### config.mk
export PLATFORM = ihp-sg13g2
export DESIGN_NAME = axi_gpio
export DESIGN_NICKNAME = d
export VERILOG_FILES = /design/src/rtl/axi_gpio_pkg.sv /design/src/rtl/gpio_debounce.sv /design/src/rtl/axi_gpio.sv
export SDC_FILE = /design/constraint.sdc
export NUM_CORES = 1
export LEC_CHECK = 0
export ABC_AREA = 1
export BUFFER_PORTS_ARGS = -buffer_cell sg13g2_buf_1
export CAP_MARGIN = 10
export CORE_UTILIZATION = 35
export CTS_CLUSTER_DIAMETER = 100
export DETAILED_ROUTE_END_ITERATION = 16
export GPL_TIMING_DRIVEN = 0
export PLACE_DENSITY = 0.53
export RECOVER_POWER = 100
export SETUP_SLACK_MARGIN = 0.05
export SYNTH_ARGS = -nofsm -noshare
export SYNTH_HDL_FRONTEND = slang
export SYNTH_HIERARCHICAL = 1
export SYNTH_SLANG_ARGS = --single-unit
### constraint.sdc
create_clock -name ACLK -period 3.3 [get_ports ACLK]
set_clock_uncertainty 0.1 [all_clocks]
set_input_delay 0 -clock ACLK [delete_from_list [all_inputs] [get_ports ACLK]]
set_output_delay 0 -clock ACLK [all_outputs]
set_load 0.005 [all_outputs]
### src/rtl/axi_gpio_pkg.sv
// Shared constants for the board GPIO peripheral: register word offsets,
// reset values and input-source geometry.
`timescale 1ns/1ps
package axi_gpio_pkg;

    localparam int NUM_SRC    = 13;
    localparam int NUM_SW     = 8;
    // Holds 16 windows of 10000 cycles (the longest debounce window at 100 MHz).
    localparam int DBNC_CNT_W = 18;

    // Word index, i.e. ADDR[5:2].
    typedef enum logic [3:0] {
        REG_LED        = 4'h0,
        REG_INPUT      = 4'h1,
        REG_INT_STS    = 4'h2,
        REG_INT_EN_SET = 4'h3,
        REG_INT_EN_CLR = 4'h4,
        REG_BTN_EDGE   = 4'h5,
        REG_INT_PEND   = 4'h6,
        REG_DBNC_EN    = 4'h8,
        REG_DBNC_TIME  = 4'h9,
        REG_INT_TEST   = 4'hB
    } reg_idx_e;

    localparam logic [7:0]         RST_LED       = 8'h00;
    localparam logic [NUM_SRC-1:0] RST_INT_STS   = 13'h0000;
    localparam logic [NUM_SRC-1:0] RST_INT_EN    = 13'h0000;
    localparam logic [NUM_SRC-1:0] RST_BTN_EDGE  = 13'h001F;
    localparam logic [NUM_SRC-1:0] RST_DBNC_EN   = 13'h1FFF;
    localparam logic [3:0]         RST_DBNC_TIME = 4'h0;
    localparam logic [NUM_SRC-1:0] BTN_EDGE_MASK = 13'h1F1F;

endpackage

### src/rtl/gpio_debounce.sv
// One input source: 2-flop synchroniser, optional stability filter and
// registered rise/fall pulses of the filtered level.
`timescale 1ns/1ps
module gpio_debounce
    import axi_gpio_pkg::*;
#(
    parameter int CLK_PER_100US = 10000
)(
    input  logic       clk,
    input  logic       rst_n,
    input  logic       din,
    input  logic       dbnc_en,
    input  logic [3:0] dbnc_time,
    input  logic       restart,
    output logic       filt,
    output logic       rise,
    output logic       fall
);

    localparam logic [DBNC_CNT_W-1:0] UNIT = DBNC_CNT_W'(CLK_PER_100US);

    logic                  sync1_reg, sync2_reg;
    logic                  filt_reg, filt_next;
    logic                  rise_reg, fall_reg;
    logic [2:0]            prime_reg;
    logic [DBNC_CNT_W-1:0] cnt_reg, cnt_next;
    logic [DBNC_CNT_W-1:0] limit;

    assign limit = (DBNC_CNT_W'(dbnc_time) + DBNC_CNT_W'(1)) * UNIT - DBNC_CNT_W'(1);

    // Until the synchroniser holds a real sample, the filter just tracks it
    // so that reset release never looks like an edge.
    always_comb begin
        filt_next = filt_reg;
        cnt_next  = '0;
        if (!prime_reg[2] || !dbnc_en) begin
            filt_next = sync2_reg;
        end else if (!restart && (sync2_reg != filt_reg)) begin
            if (cnt_reg == limit)
                filt_next = sync2_reg;
            else
                cnt_next = cnt_reg + DBNC_CNT_W'(1);
        end
    end

    always_ff @(posedge clk or negedge rst_n) begin
        if (!rst_n) begin
            sync1_reg <= 1'b0;
            sync2_reg <= 1'b0;
            filt_reg  <= 1'b0;
            rise_reg  <= 1'b0;
            fall_reg  <= 1'b0;
            prime_reg <= '0;
            cnt_reg   <= '0;
        end else begin
            sync1_reg <= din;
            sync2_reg <= sync1_reg;
            prime_reg <= {prime_reg[1:0], 1'b1};
            filt_reg  <= filt_next;
            cnt_reg   <= cnt_next;
            rise_reg  <= prime_reg[2] &  filt_next & ~filt_reg;
            fall_reg  <= prime_reg[2] & ~filt_next &  filt_reg;
        end
    end

    assign filt = filt_reg;
    assign rise = rise_reg;
    assign fall = fall_reg;

endmodule

### src/rtl/axi_gpio.sv
// AXI4-Lite GPIO peripheral: LED register, filtered switch/button inputs,
// sticky edge status with enable mask and a registered level interrupt.
`timescale 1ns/1ps
module axi_gpio
    import axi_gpio_pkg::*;
#(
    parameter int C_S_AXI_DATA_WIDTH = 32,
    parameter int C_S_AXI_ADDR_WIDTH = 32,
    parameter int CLK_PER_100US      = 10000
)(
    input  logic                            ACLK,
    input  logic                            ARESETn,
    input  logic                            AWVALID,
    output logic                            AWREADY,
    input  logic [C_S_AXI_ADDR_WIDTH-1:0]   AWADDR,
    input  logic [2:0]                      AWPROT,
    input  logic                            WVALID,
    output logic                            WREADY,
    input  logic [C_S_AXI_DATA_WIDTH-1:0]   WDATA,
    input  logic [C_S_AXI_DATA_WIDTH/8-1:0] WSTRB,
    output logic                            BVALID,
    input  logic                            BREADY,
    output logic [1:0]                      BRESP,
    input  logic                            ARVALID,
    output logic                            ARREADY,
    input  logic [C_S_AXI_ADDR_WIDTH-1:0]   ARADDR,
    input  logic [2:0]                      ARPROT,
    output logic                            RVALID,
    input  logic                            RREADY,
    output logic [C_S_AXI_DATA_WIDTH-1:0]   RDATA,
    output logic [1:0]                      RRESP,
    output logic [7:0]                      led,
    input  logic [7:0]                      switch,
    input  logic [4:0]                      button,
    output logic                            interrupt
);

    localparam int DW = C_S_AXI_DATA_WIDTH;

    logic                awready_reg, bvalid_reg, arready_reg, rvalid_reg, irq_reg;
    logic [DW-1:0]       rdata_reg, rdata_next;
    logic [7:0]          led_reg, led_next;
    logic [NUM_SRC-1:0]  sts_reg, sts_next, en_reg, en_next, edge_reg, edge_next;
    logic [NUM_SRC-1:0]  dbnc_en_reg, dbnc_en_next, sts_clr, sts_test;
    logic [3:0]          time_reg, time_next;
    logic [NUM_SRC-1:0]  src, filt, rise, fall, rise_en, fall_en, evt, restart;
    logic [DW-1:0]       wmask, wbits;
    logic [3:0]          wr_idx, rd_idx;
    logic                wr_fire, rd_fire;
    logic                unused_ok;

    assign src     = {button, switch};
    assign wr_idx  = AWADDR[5:2];
    assign rd_idx  = ARADDR[5:2];
    assign wr_fire = awready_reg & AWVALID & WVALID;
    assign rd_fire = arready_reg & ARVALID;
    assign wbits   = WDATA & wmask;

    for (genvar gi = 0; gi < DW/8; gi++) begin : g_strb
        assign wmask[gi*8 +: 8] = {8{WSTRB[gi]}};
    end

    // Switches report both edges; buttons use the BTN_EDGE rise/fall masks.
    for (genvar gi = 0; gi < NUM_SRC; gi++) begin : g_src
        if (gi < NUM_SW) begin : g_sw
            assign rise_en[gi] = 1'b1;
            assign fall_en[gi] = 1'b1;
        end else begin : g_btn
            assign rise_en[gi] = edge_reg[gi-NUM_SW];
            assign fall_en[gi] = edge_reg[gi];
        end
        assign evt[gi] = (rise[gi] & rise_en[gi]) | (fall[gi] & fall_en[gi]);

        gpio_debounce #(.CLK_PER_100US(CLK_PER_100US)) u_dbnc (
            .clk       (ACLK),
            .rst_n     (ARESETn),
            .din       (src[gi]),
            .dbnc_en   (dbnc_en_reg[gi]),
            .dbnc_time (time_reg),
            .restart   (restart[gi]),
            .filt      (filt[gi]),
            .rise      (rise[gi]),
            .fall      (fall[gi])
        );
    end

    always_comb begin
        led_next     = led_reg;
        en_next      = en_reg;
        edge_next    = edge_reg;
        dbnc_en_next = dbnc_en_reg;
        time_next    = time_reg;
        sts_clr      = '0;
        sts_test     = '0;
        if (wr_fire) begin
            case (wr_idx)
                REG_LED:        led_next     = (led_reg & ~wmask[7:0]) | wbits[7:0];
                REG_INT_STS:    sts_clr      = wbits[NUM_SRC-1:0];
                REG_INT_EN_SET: en_next      = en_reg | wbits[NUM_SRC-1:0];
                REG_INT_EN_CLR: en_next      = en_reg & ~wbits[NUM_SRC-1:0];
                REG_BTN_EDGE:   edge_next    = ((edge_reg & ~wmask[NUM_SRC-1:0]) | wbits[NUM_SRC-1:0])
                                               & BTN_EDGE_MASK;
                REG_DBNC_EN:    dbnc_en_next = (dbnc_en_reg & ~wmask[NUM_SRC-1:0]) | wbits[NUM_SRC-1:0];
                REG_DBNC_TIME:  time_next    = (time_reg & ~wmask[3:0]) | wbits[3:0];
                REG_INT_TEST:   sts_test     = wbits[NUM_SRC-1:0];
                default:        ;
            endcase
        end
        // Hardware/test sets are applied after the clear so they win a collision.
        sts_next = (sts_reg & ~sts_clr) | evt | sts_test;
    end

    assign restart = (dbnc_en_next ^ dbnc_en_reg) | {NUM_SRC{time_next != time_reg}};

    always_comb begin
        rdata_next = '0;
        case (rd_idx)
            REG_LED:        rdata_next[7:0]         = led_reg;
            REG_INPUT:      rdata_next[NUM_SRC-1:0] = filt;
            REG_INT_STS:    rdata_next[NUM_SRC-1:0] = sts_reg;
            REG_INT_EN_SET: rdata_next[NUM_SRC-1:0] = en_reg;
            REG_INT_EN_CLR: rdata_next[NUM_SRC-1:0] = en_reg;
            REG_BTN_EDGE:   rdata_next[NUM_SRC-1:0] = edge_reg;
            REG_INT_PEND:   rdata_next[NUM_SRC-1:0] = sts_reg & en_reg;
            REG_DBNC_EN:    rdata_next[NUM_SRC-1:0] = dbnc_en_reg;
            REG_DBNC_TIME:  rdata_next[3:0]         = time_reg;
            default:        ;
        endcase
    end

    always_ff @(posedge ACLK or negedge ARESETn) begin
        if (!ARESETn) begin
            awready_reg <= 1'b0;
            bvalid_reg  <= 1'b0;
            arready_reg <= 1'b1;
            rvalid_reg  <= 1'b0;
            rdata_reg   <= '0;
            irq_reg     <= 1'b0;
            led_reg     <= RST_LED;
            sts_reg     <= RST_INT_STS;
            en_reg      <= RST_INT_EN;
            edge_reg    <= RST_BTN_EDGE;
            dbnc_en_reg <= RST_DBNC_EN;
            time_reg    <= RST_DBNC_TIME;
        end else begin
            awready_reg <= !awready_reg && !bvalid_reg && AWVALID && WVALID;
            if (wr_fire)
                bvalid_reg <= 1'b1;
            else if (bvalid_reg && BREADY)
                bvalid_reg <= 1'b0;

            if (rd_fire) begin
                arready_reg <= 1'b0;
                rvalid_reg  <= 1'b1;
                rdata_reg   <= rdata_next;
            end else if (rvalid_reg && RREADY) begin
                arready_reg <= 1'b1;
                rvalid_reg  <= 1'b0;
            end

            irq_reg     <= |(sts_reg & en_reg);
            led_reg     <= led_next;
            sts_reg     <= sts_next;
            en_reg      <= en_next;
            edge_reg    <= edge_next;
            dbnc_en_reg <= dbnc_en_next;
            time_reg    <= time_next;
        end
    end

    assign AWREADY   = awready_reg;
    assign WREADY    = awready_reg;
    assign BVALID    = bvalid_reg;
    assign BRESP     = 2'b00;
    assign ARREADY   = arready_reg;
    assign RVALID    = rvalid_reg;
    assign RDATA     = rdata_reg;
    assign RRESP     = 2'b00;
    assign led       = led_reg;
    assign interrupt = irq_reg;

    assign unused_ok = ^{AWPROT, ARPROT, AWADDR[C_S_AXI_ADDR_WIDTH-1:6], AWADDR[1:0],
                         ARADDR[C_S_AXI_ADDR_WIDTH-1:6], ARADDR[1:0], wbits[DW-1:NUM_SRC]};

endmodule

# ---- Word-level counts from Yosys, hierarchy flattened
# Index checks and enable logic that the tools add are counted.
dict set report word_totals {
  reg_bits 417
  latchBits 0
  mem_bits_rw 0
  mem_bits_ro 0
  inputBits 126
  mem_count 0
}
dict set report classes {
  addsub 15
  multipliers 1
  div_mod_pow 0
  magnitude_cmp 0
  n_eq_ne 42
  shifts 0
  muxes 96
  n_bitwise 126
  n_reduce_logical 82
}
# op count
set ops {}
lappend ops {{18-bit two-way mux} 39}
lappend ops {{18-bit by 1-bit adder with 18-bit output (second input constant)} 13}
lappend ops {{18-bit == test} 13}
lappend ops {{13-bit bitwise AND} 6}
lappend ops {{13-bit two-way mux} 6}
lappend ops {{13-bit bitwise OR} 6}
lappend ops {{1-bit bitwise AND} 65}
lappend ops {{1-bit two-way mux} 45}
lappend ops {{1-bit logical NOT} 41}
lappend ops {{13-bit inverter} 3}
lappend ops {{4-bit one-hot mux with 8 select lines} 1}
lappend ops {{5-bit one-hot mux with 6 select lines} 1}
lappend ops {{4-bit one-hot mux with 7 select lines} 1}
lappend ops {{1-bit inverter} 26}
lappend ops {{13-bit one-hot mux with 2 select lines} 1}
lappend ops {{4-bit by 3-bit == test with 1-bit output (second input constant)} 5}
lappend ops {{4-bit == test (second input constant)} 5}
lappend ops {{1-bit logical AND} 18}
lappend ops {{18-bit by 10-bit multiplier with 14-bit output (second input constant)} 1}
lappend ops {{18-bit by 1-bit subtractor with 18-bit output (second input constant)} 1}
lappend ops {{4-bit by 2-bit == test with 1-bit output (second input constant)} 4}
lappend ops {{1-bit logical OR} 13}
lappend ops {{1-bit inequality test} 13}
lappend ops {{1-bit bitwise OR} 13}
lappend ops {{16 further kinds} 22}

# ---- Longest topological paths before layout
# Gate-level depths: netlist (run 1).
dict set report depth {
  word_depth 14
  mapped_depth 17
}

# ---- By module
# Netlist (run 1), hierarchy kept.
# module n_inst cells_each area_each_um2
set modules_own_cells {}
lappend modules_own_cells {{gpio_debounce (g_src[0].u_dbnc ...)} 12 158 2400.4}
lappend modules_own_cells {axi_gpio 1 611 8443.5}
lappend modules_own_cells {{gpio_debounce (g_src[9].u_dbnc)} 1 162 2413.2}

# ---- Worst setup path after synthesis (run 1)
# OpenSTA, ideal clock, no wires.
dict set report synth_path {
  path_kind {reg2reg}
  startpoint {reg time_reg[3]}
  endpoint {reg g_src[11].u_dbnc.cnt_reg[10]}
  arrival_time_ns 2.137
  slack_ns 0.931
  stages_incl_launch_ff 11
  period_less_slack_ns 2.369
  path_cell_list {dfrbpq_1 o21ai_1 nor2_2 buf_4 nand3_1 nor2_1 nand2_1 nor2_1 inv_1 buf_1 nor3_1}
}
dict set report synth_between {
  elab_chain_cells 10
  word_cells_on_any_way 15
  classes_between {add/sub (2); mul (1); eq/ne (2); mux (5); bitwise (3); reduce/logical (2)}
}
# item line
set synth_lines {}
lappend synth_lines {{start: declaration} axi_gpio.sv:45} ;# logic [3:0] time_reg, time_next;
lappend synth_lines {{start signal: assignment} axi_gpio.sv:167} ;# time_reg <= time_next;
lappend synth_lines {{4-bit bitwise AND} axi_gpio.sv:104} ;# REG_DBNC_TIME: time_next = (time_reg & ~wmask[3:0]) | wbits[3:0];
lappend synth_lines {{4-bit bitwise OR} axi_gpio.sv:104}
lappend synth_lines {{4-bit two-way mux} axi_gpio.sv:96} ;# case (wr_idx)
lappend synth_lines {{4-bit two-way mux} axi_gpio.sv:95} ;# if (wr_fire) begin
lappend synth_lines {{4-bit inequality test (*)} axi_gpio.sv:113} ;# assign restart = (dbnc_en_next ^ dbnc_en_reg) | {NUM_SRC{time_next != time_reg}};
lappend synth_lines {{13-bit bitwise OR (*)} axi_gpio.sv:113}
lappend synth_lines {{via restart[11]} axi_gpio.sv:46} ;# logic [NUM_SRC-1:0] src, filt, rise, fall, rise_en, fall_en, evt, restart;
lappend synth_lines {{1-bit logical NOT (*)} gpio_debounce.sv:38} ;# end else if (!restart && (sync2_reg != filt_reg)) begin
lappend synth_lines {{1-bit logical AND (*)} gpio_debounce.sv:38}
lappend synth_lines {{18-bit two-way mux (*)} gpio_debounce.sv:38}
lappend synth_lines {{18-bit two-way mux (*)} gpio_debounce.sv:36} ;# if (!prime_reg[2] || !dbnc_en) begin
lappend synth_lines {{via g_src[11].u_dbnc.cnt_next[10]} gpio_debounce.sv:26} ;# logic [DBNC_CNT_W-1:0] cnt_reg, cnt_next;
lappend synth_lines {{end signal: assignment} gpio_debounce.sv:60} ;# cnt_reg <= cnt_next;
lappend synth_lines {{end: declaration} gpio_debounce.sv:26}
# Mark *: on every way through the listed nets, which the timed path passes. The rest lies on a longest branch.
# A chain may end at the register's enable or synchronous reset.

# ---- Worst setup path after layout (run 1)
dict set report layout_path {
  startpoint {in AWADDR[5]}
  endpoint {reg g_src[1].u_dbnc.cnt_reg[9]}
}
dict set report layout_between {
  elab_chain_cells 9
  word_cells_on_any_way 13
  classes_between {eq/ne (3); mux (6); bitwise (2); reduce/logical (2)}
}
# item line
set layout_lines {}
lappend layout_lines {{start: declaration} axi_gpio.sv:15} ;# input logic [C_S_AXI_ADDR_WIDTH-1:0] AWADDR,
lappend layout_lines {{4-bit == test} axi_gpio.sv:96}
lappend layout_lines {{4-bit two-way mux / 13-bit two-way mux (equally long branches)} axi_gpio.sv:96}
lappend layout_lines {{4-bit two-way mux / 13-bit two-way mux (equally long branches)} axi_gpio.sv:95}
lappend layout_lines {{4-bit inequality test / 13-bit XOR (equally long branches)} axi_gpio.sv:113}
lappend layout_lines {{13-bit bitwise OR (*)} axi_gpio.sv:113}
lappend layout_lines {{via restart[1]} axi_gpio.sv:46}
lappend layout_lines {{1-bit logical NOT (*)} gpio_debounce.sv:38}
lappend layout_lines {{1-bit logical AND (*)} gpio_debounce.sv:38}
lappend layout_lines {{18-bit two-way mux (*)} gpio_debounce.sv:38}
lappend layout_lines {{18-bit two-way mux (*)} gpio_debounce.sv:36}
lappend layout_lines {{via g_src[1].u_dbnc.cnt_next[9]} gpio_debounce.sv:26}
lappend layout_lines {{end signal: assignment} gpio_debounce.sv:60}
lappend layout_lines {{end: declaration} gpio_debounce.sv:26}
# Marked as above.

==> results of run 1 <==
==> layout by cell type (no fill, tap or decap) <==
cell type / netlist / routed
a22oi_1: 31 / 31
dfrbpq_1: 417 / 416
buf_8: 3 / 2
tiehi: 13 / 13
buf_4: 7 / 4
nor3_1: 237 / 238
tielo: 1 / 23
xor2_1: 15 / 15
o21ai_1: 133 / 133
inv_2: 4 / 2
dlygate4sd3_1: 0 / 46
nand2_2: 13 / 8
nor2_1: 382 / 387
buf_2: 5 / 12
nand3_1: 154 / 154
nand2_1: 364 / 369
nor4_1: 32 / 33
mux2_1: 2 / 2
xnor2_1: 126 / 126
nor2b_2: 14 / 13
nand2b_1: 39 / 39
and3_1: 1 / 1
a21oi_1: 63 / 63
and2_1: 3 / 3
nand4_1: 74 / 74
nor3_2: 42 / 41
nor2b_1: 48 / 49
inv_4: 3 / 2
buf_1: 44 / 259
a221oi_1: 2 / 2
a21o_1: 14 / 14
buf_16: 0 / 66
nor2_2: 12 / 7
inv_1: 369 / 374
dfrbpq_2: 0 / 1
==> where the power goes <==
group	internal (mW)	switching [mW]
combinational	0.280	0.508
sequential	6.99	0.0965
clock	2.91	1.52
total	10.2	2.12
==> repair_timing <==
item	in CTS	in global routing
gates resized for setup	4	8
setup endpoints to repair	76	72
hold buffers	43	3
setup buffers	0	0
hold endpoints to repair	78	3
==> final cells by class <==
cell class,count,share of cell area (%)
flip-flops and latches,417,45.3
clock inverters,1,0.0121
multi-input cells,1802,36.5
plain buffers,59,1.10
inverters,377,4.59
clock buffers,66,6.65
tie cells,36,0.580
repair buffers,264,5.22
==> layer usage <==
layer   GRT usage [%]  share of wire (%)
Metal5              0              0.041
Metal4          0.243                2.9
Metal3           13.4                 46
Metal2           18.4                 51
==> worst max-delay path, delay by kind of cell <==
kind	cells	cell delay (ps)
buffers and inverters	10	2020
and+or+nand+nor	9	1030
==> metrics by stage <==
step / std cells / power (mW) / TNS [ps] / hold slack, ps
after floorplan: 2691 / 7.50 / 0 / -67.8
after global placement: 2759 / 8.08 / -3013860 / -13.3
after detailed placement: 2910 / 7.90 / -7080 / -16.2
after CTS: 3019 / 12.4 / 0 / 4.64
after global routing: 3022 / 12.6 / 0 / 1.76
final: 3022 / 12.3 / 0 / 70.5
==> final timing paths <==
path | to | startpoint | cells past startpoint | slack, ps
max in group asynchronous | g_src[12].u_dbnc/cnt_reg[4] | ARESETn | 6 | 1970
hold / removal | g_src[10].u_dbnc/sync1_reg | button[2] | 2 | 70
setup / recovery | g_src[1].u_dbnc/cnt_reg[9] | AWADDR[5] | 19 | 310
setup reg to reg | g_src[1].u_dbnc/cnt_reg[9] | AWREADY | 17 | 380
min in group asynchronous | sts_reg[12] | ARESETn | 3 | 260
hold reg to reg | g_src[12].u_dbnc/prime_reg[2] | g_src[12].u_dbnc/prime_reg[1] | 0 | 90
==> kinds of logic (layout without fill, tap and decap cells) <==
| kind of cell | count (synthesis) | count (layout) | share of synthesized area (%) |
|---|---|---|---|
| buffers and inverters | 436 | 767 | 6.62 |
| muxes | 2 | 2 | 0.0915 |
| other | 14 | 36 | 0.256 |
| AOI/OAI and AO/OA | 243 | 243 | 5.85 |
| and+or+nand+nor | 1416 | 1416 | 30.5 |
| DFF | 417 | 417 | 51.5 |
| xor gates and xnor gates | 141 | 141 | 5.16 |
==> metrics.cfg, run 1 <==
[setup_path]
critPathSlowestCell=dlygate4sd3_1
cp_common_cell=buf_1
endpoint_kind=register
worstPathRequired_ps=3350
worstSetupPathType=input pin to register
critPathLaunchType=input pin
crit_chain=dlygate4sd3_1 -> buf_1 -> nand2_2 -> nor2_1 -> buf_8 -> buf_1 -> nand2_1 -> buf_1 -> buf_1 -> inv_1 -> nand2_1 -> nand3_1 -> nor2_1 -> nand2_1 -> nor2_1 -> inv_1 -> buf_1 -> buf_1 -> nor3_1
cp.arrival_ps=3050
slowest_delay_ps=400
worst-path-max-fanout=8

[die]
fp-row-count=88
design.core.area_sq_um=112000
initial_core_util_pct=35.5
die_h_um=372
die_area_sq_um=138000
n_tap_cell=0
pin_count=176
die_x_um=372

[global_route]
grt_pass1_vias=18900
grt_max_degree=9
track_usage_pct=7.90
antenna_found_initial=1
grt.overflow.total=0
grt_pass1_wl_um=130000

[clock_network]
cts-root-buf=buf_16
insertion_delay_ps=290
numCtsBuffers=62
cts_buffer_depth=3
h-tree-depth=3
cts_tree=built
cts.sinks=417
path_clk_slew_ps=30

[synthesis]
synth_most_common_cell=dfrbpq_1
synthTopCellsByCount=dfrbpq_1 (417), nor2_1 (382), inv_1 (369)
synthDistinctLibCells=34
yosysSeqAreaShare_pct=51.5
synth_seq_cells=417
synthesis.area_sq_um=39700
ys.flop_type=dfrbpq_1
syn_inst=2669
ys_warn_count=16
synth_top_area_cell=dfrbpq_1
netlist.area_leader.share_pct=51.5
synth.area.top_cells=dfrbpq_1 (52%), nor2_1 (7.0%), nand2_1 (6.7%)
postSynthAreaPerCell_sq_um=14.9

[placed_design]
place_area_sq_um=41400
placement.io_buffers=68
post-dp-hpwl_um=65400
gp_congestion=0.472
place_ws_ps=-166

[route]
first_iter_violations=967
wl_metal3_um=38600
wl_metal4_um=2440
drcViolationCount=0
wl_per_cell_um=27.7
routed_wl_um=83600
vias=18600
firstDrtPassIters=5
antenna_left=0
wl_metal2_um=42500
post_drt_via_cell_ratio=6.17

[finish]
num_antenna_cells=0
largest_register_ffs=234
regArea_sq_um=20400
fin_area_sq_um=45100
drive_gt1_share_pct=5.23
multi_input_area_sq_um=16400
fill_cells=6948
finalNetCount=3145
final_util_pct=40.3
area_delta_synth_final_pct=13.6

[sta]
layout_min_cycle_time_ps=2990
maxSlewViolCount=0
fin_crit_sh_pct=90.7
drv_fanout=0
tightest_slew_ps=612
slew_headroom_pct=75.6
rsz0062_at_grt=no
fin_ws_ps=308
hold_violations=0
setup_viol=0
fmax_mhz=334

[power]
power.density_nw_per_um2=273
leakagePower_nw=4390
vdd_drop_max_mv=5.70

[min_path]
hp-class=input pin to register

[flow_run]
max_cap_violations=0

[run_status]
outcome=completed

Power figures use the tool's default switching activity.
==> run 2: changes to the inputs <==
--- a/config.mk
+++ b/config.mk
@@ -6,7 +6,7 @@
 export NUM_CORES = 1
 export LEC_CHECK = 0
 export ABC_AREA = 1
-export BUFFER_PORTS_ARGS = -buffer_cell sg13g2_buf_1
+export BUFFER_PORTS_ARGS = -buffer_cell sg13g2_buf_2
 export CAP_MARGIN = 10
 export CORE_UTILIZATION = 35
 export CTS_CLUSTER_DIAMETER = 100
==> run 2 against run 1 <==
Fmax increased by 1.1%. Worst hold slack got worse by 3.1 ps. Via count increased by 0.12%. Count of clock-buffer cells in the layout unchanged. Power increased by 0.16%. Register-to-register slack about the same. First-iteration DRC count increased by 4.0%. Flip-flop and latch count unchanged. Die area unchanged. Sequential share of layout area decreased by 0.095 points. Largest cell class unchanged. Critical endpoint unchanged. Setup slack improved by 31 ps.
==> metrics.cfg, run 2 (synthesis gave the netlist of run 1 again) <==
[run_status]
outcome=completed

[global_route]
grt_pass1_vias=18900
antenna_found_initial=0
grt.overflow.total=0
grt_util_metal4_pct=0.155
grt_max_degree=9
metal3_usage_pct=13.3
use_metal2_pct=18.6
grt_pass1_wl_um=130000
grt-busiest-layer=Metal2
track_usage_pct=7.91

[placed_design]
post-dp-hpwl_um=65600
placement.io_buffers=68
place_ws_ps=39.3
place_area_sq_um=41500
gp_congestion=0.474

[finish]
final_common_cell=dfrbpq_1
largest_register_ffs=234
most-common-layout-cells=dfrbpq_1 (416), nor2_1 (387), inv_1 (373)
num_antenna_cells=0
finalNetCount=3148
fin_area_sq_um=45100
area_delta_synth_final_pct=13.8
drive_gt1_share_pct=6.51

[setup_path]
critPathSlowestCell=dlygate4sd3_1
endpoint_kind=register
critPathLaunchType=input pin
worstSetupPathType=input pin to register
worstPathRequired_ps=3350
worst-path-max-fanout=8
slowest_delay_ps=350
cp.arrival_ps=3010
cp_common_cell=buf_1
crit_chain=dlygate4sd3_1 -> buf_1 -> inv_1 -> nand2_2 -> nor2_1 -> buf_8 -> buf_1 -> nand2_1 -> buf_1 -> buf_1 -> inv_2 -> nand2_1 -> nand3_1 -> nor2_1 -> nand2_1 -> nor2_1 -> inv_1 -> buf_1 -> buf_1 -> nor3_1

[sta]
setup_viol=0
maxSlewViolCount=0
drv_fanout=0
hold_ws_ps=67.4
fmax_mhz=338
rsz0062_at_grt=no
slew_headroom_pct=73.2
hold_violations=0
fin_ws_ps=339
tightest_slew_ps=672
layout_min_cycle_time_ps=2960
fin_crit_sh_pct=89.7

[route]
wl_per_cell_um=27.8
firstDrtPassIters=5
first_iter_violations=1006
antenna_left=0
post_drt_via_cell_ratio=6.17
drcViolationCount=0
vias=18700
routed_wl_um=84000

[power]
vdd_drop_max_mv=9.86
power.density_nw_per_um2=273
leakagePower_nw=4380
power_mw=12.3

[clock_network]
path_clk_slew_ps=30
cts_tree=built
numCtsBuffers=62
cts_setup_buffers=0
insertion_delay_ps=290
cts_buffer_depth=3
cts.sinks=417
h-tree-depth=3
cts-root-buf=buf_16

[min_path]
hp-class=input pin to register

[die]
n_tap_cell=0
initial_core_util_pct=35.5
design.core.area_sq_um=112000
die_h_um=372
die_area_sq_um=138000
fp-row-count=88
die_x_um=372
pin_count=176

[flow_run]
max_cap_violations=0

## run 2: changes by cell type in the layout (fill, tap and decap cells not counted), sizes merged
| cell | delta |
|---|---|
| buf | +2 |
| dlygate4sd3 | +1 |
| inv | +1 |
## run 2: worst paths after layout
kind / slack [ps] / start / to / cells past startpoint
max: 340 / AWADDR[2] / g_src[1].u_dbnc/cnt_reg[9] / 20
min: 70 / ARADDR[4] / RDATA[2] / 6
max reg2reg: 390 / time_reg[3] / g_src[6].u_dbnc/cnt_reg[13] / 15
min reg2reg: 90 / g_src[9].u_dbnc/prime_reg[0] / g_src[9].u_dbnc/prime_reg[1] / 0
max in group asynchronous: 1850 / ARESETn / g_src[2].u_dbnc/cnt_reg[2] / 7
min in group asynchronous: 220 / ARESETn / g_src[1].u_dbnc/cnt_reg[9] / 3
## run 2: critical path: cells and delay by family
family / cells / cell delay, ps
buffers and inverters: 11 / 2010
AND/OR/NAND/NOR: 9 / 990
## run 2: where the power goes
part           total (mW)  switching (mW)  internal [mW]
clock                4.43            1.54           2.89
combinational       0.796           0.501          0.295
sequential           7.09           0.100           6.99
total                12.3            2.15           10.2
## run 2: per-stage QoR
stage | setup TNS [ps] | std cells | util, %
finish | 0 | 3026 | 40.4
global route | 0 | 3026 | 40.4
CTS | 0 | 3022 | 40.5
detailed placement | 0 | 2912 | 37.2
global placement | -931920 | 2759 | 36.2
floorplan | 0 | 2691 | -
## run 2: per-layer routing
layer   vias up  wire length [um]  share of wire, %
Metal5        -                10             0.012
Metal4        4              2650               3.2
Metal3      396             38800                46
Metal2     8589             42500                51
Metal1     9681                 -                 -
## run 2: repair_timing
| item | CTS | global route |
|---|---|---|
| endpoints found under the setup margin | 27 | 80 |
| endpoints found under the hold margin | 78 | 5 |
| hold buffers | 42 | 5 |
| cloned | 0 | 0 |
| resized for setup | 1 | 11 |
## run 2: cell type report
class                           instances  area [sq um]
Fill cell                            6948         66600
Sequential cell                       417         20400
Tie cell                               36           261
Buffer                                 59           495
Multi-Input combinational cell       1802         16500
Clock inverter                          2          14.5
Inverter                              377          2070
Timing Repair Buffer                  267          2450
Clock buffer                           66          2970
==> run 3: changes to the inputs <==
--- a/config.mk
+++ b/config.mk
@@ -9,6 +9,7 @@
 export BUFFER_PORTS_ARGS = -buffer_cell sg13g2_buf_2
 export CAP_MARGIN = 10
 export CORE_UTILIZATION = 35
+export CTS_BUF_LIST = sg13g2_buf_8
 export CTS_CLUSTER_DIAMETER = 100
 export DETAILED_ROUTE_END_ITERATION = 16
 export GPL_TIMING_DRIVEN = 0
==> run 3 against run 2 <==
Count of clock-buffer cells in the layout stayed put. First-iteration DRC count increased by 2.0%. Clock power down 37%. Die area did not move. Critical path type unchanged. Combinational power grew 1%.
==> metrics.cfg, run 3 (synthesis gave the netlist of run 1 again) <==
[run_status]
outcome=completed

[sta]
slew_headroom_pct=74.1
drv_fanout=0
hold_violations=0
fin_ws_ps=288
tightest_slew_ps=649
hold_ws_ps=86.6
layout_min_cycle_time_ps=3010
fin_crit_sh_pct=91.3
setup_viol=0
fin_tns_setup_ps=0
maxSlewViolCount=0
fmax_mhz=332
rsz0062_at_grt=yes

[setup_path]
critPathSlowestCell=dlygate4sd3_1
worstSetupPathType=input pin to register
worst-path-max-fanout=8
worstPathRequired_ps=3380
endpoint_kind=register
slowest_delay_ps=410
crit_chain=dlygate4sd3_1 -> buf_1 -> nand2_2 -> nor2_1 -> buf_8 -> buf_1 -> nand2_1 -> buf_1 -> buf_1 -> inv_1 -> nand2_1 -> nand3_1 -> nor2_1 -> nand2_1 -> nor2_1 -> inv_1 -> buf_1 -> buf_1 -> nor3_1
crit_family=buffers and inverters
timing.rr.start=AWREADY
cp_common_cell=buf_1
critPathBufInv=10
critPathLaunchType=input pin
cp.arrival_ps=3100
critPathLaunch=AWADDR[5]

[min_path]
hp-class=register to register
worstHoldStart=g_src[6].u_dbnc/prime_reg[0]

[global_route]
grt_max_degree=9
grt_pass1_vias=18900
track_usage_pct=7.91
grt.overflow.total=0
grt_pass1_wl_um=130000
antenna_found_initial=0

[route]
vias=18700
first_iter_violations=1026
routed_wl_um=84100
firstDrtPassIters=5
drcViolationCount=0
post_drt_via_cell_ratio=6.14
antenna_left=0
wl_per_cell_um=27.7

[clock_network]
cts_setup_buffers=0
cts_tree=built
cts_buffer_depth=3
numCtsBuffers=62
path_clk_slew_ps=30
cts.sinks=417
cts-root-buf=buf_8
insertion_delay_ps=330
h-tree-depth=3

[finish]
most-common-layout-cells=dfrbpq_1 (416), nor2_1 (388), inv_1 (373)
num_antenna_cells=0
final_util_pct=39.3
final_cells=3040
area_delta_synth_final_pct=10.8
final_common_cell=dfrbpq_1
fin_area_sq_um=44000
largest_register_ffs=234
finalNetCount=3162
drive_gt1_share_pct=6.45

[placed_design]
gp_congestion=0.474
place_area_sq_um=41500
post-dp-hpwl_um=65600
placement.io_buffers=68
dp_cells=2912
place_ws_ps=39.3

[power]
power.density_nw_per_um2=242
vdd_drop_max_mv=7.48
leakagePower_nw=4410
power_mw=10.7

[die]
pin_count=176
die_h_um=372
die_x_um=372
die_area_sq_um=138000
n_tap_cell=0
initial_core_util_pct=35.5
fp-row-count=88
design.core.area_sq_um=112000

[flow_run]
max_cap_violations=0

-- run 3: layout make-up --
cell class	count	area, sq um
Timing Repair Buffer	281	2670
Tie cell	36	261
Clock buffer	66	1560
Multi-Input combinational cell	1802	16500
Fill cell	7050	67800
Buffer	59	495
Clock inverter	2	14.5
Inverter	377	2070
Sequential cell	417	20400
-- run 3: path summary, 6_finish.rpt --
check / endpoint / slack, ps / cells after the start
worst max-delay path: g_src[1].u_dbnc/cnt_reg[9] / 290 / 19
worst max register to register: g_src[1].u_dbnc/cnt_reg[9] / 320 / 17
worst min register to register: g_src[6].u_dbnc/prime_reg[1] / 90 / 0
worst min-delay path: g_src[6].u_dbnc/prime_reg[1] / 90 / 0
max in group asynchronous: g_src[2].u_dbnc/cnt_reg[17] / 1850 / 7
min in group asynchronous: g_src[1].u_dbnc/cnt_reg[9] / 200 / 3
-- run 3: power by group --
group | internal [mW] | total (mW) | switching, mW
combinational | 0.302 | 0.804 | 0.501
clock | 1.47 | 2.78 | 1.30
sequential | 6.97 | 7.07 | 0.101
-- run 3: worst register-to-register path, stage by stage (launching register included) --
cell and delay (ps):
dfrbpq_1 230, inv_1 50, nor3_1 350, buf_8 180, buf_1 210, nand2_1 90, buf_1 140, buf_1 240
inv_1 320, nand2_1 110, nand3_1 90, nor2_1 70, nand2_1 100, nor2_1 90, inv_1 100, buf_1 130
buf_1 190, nor3_1 70
-- run 3: layer usage --
| layer | track usage [%] | vias to the layer above | routed length (um) |
|---|---|---|---|
| Metal1 | - | 9717 | - |
| Metal2 | 18.6 | 8548 | 42500 |
| Metal4 | 0.204 | 2 | 2740 |
| Metal5 | 0 | - | 4 |
| Metal3 | 13.3 | 397 | 38900 |
-- run 3: what timing repair did --
action | CTS | global route
resized for setup | 1 | 9
setup endpoints to repair | 29 | 78
hold endpoints to repair | 80 | 3
hold buffers | 58 | 3
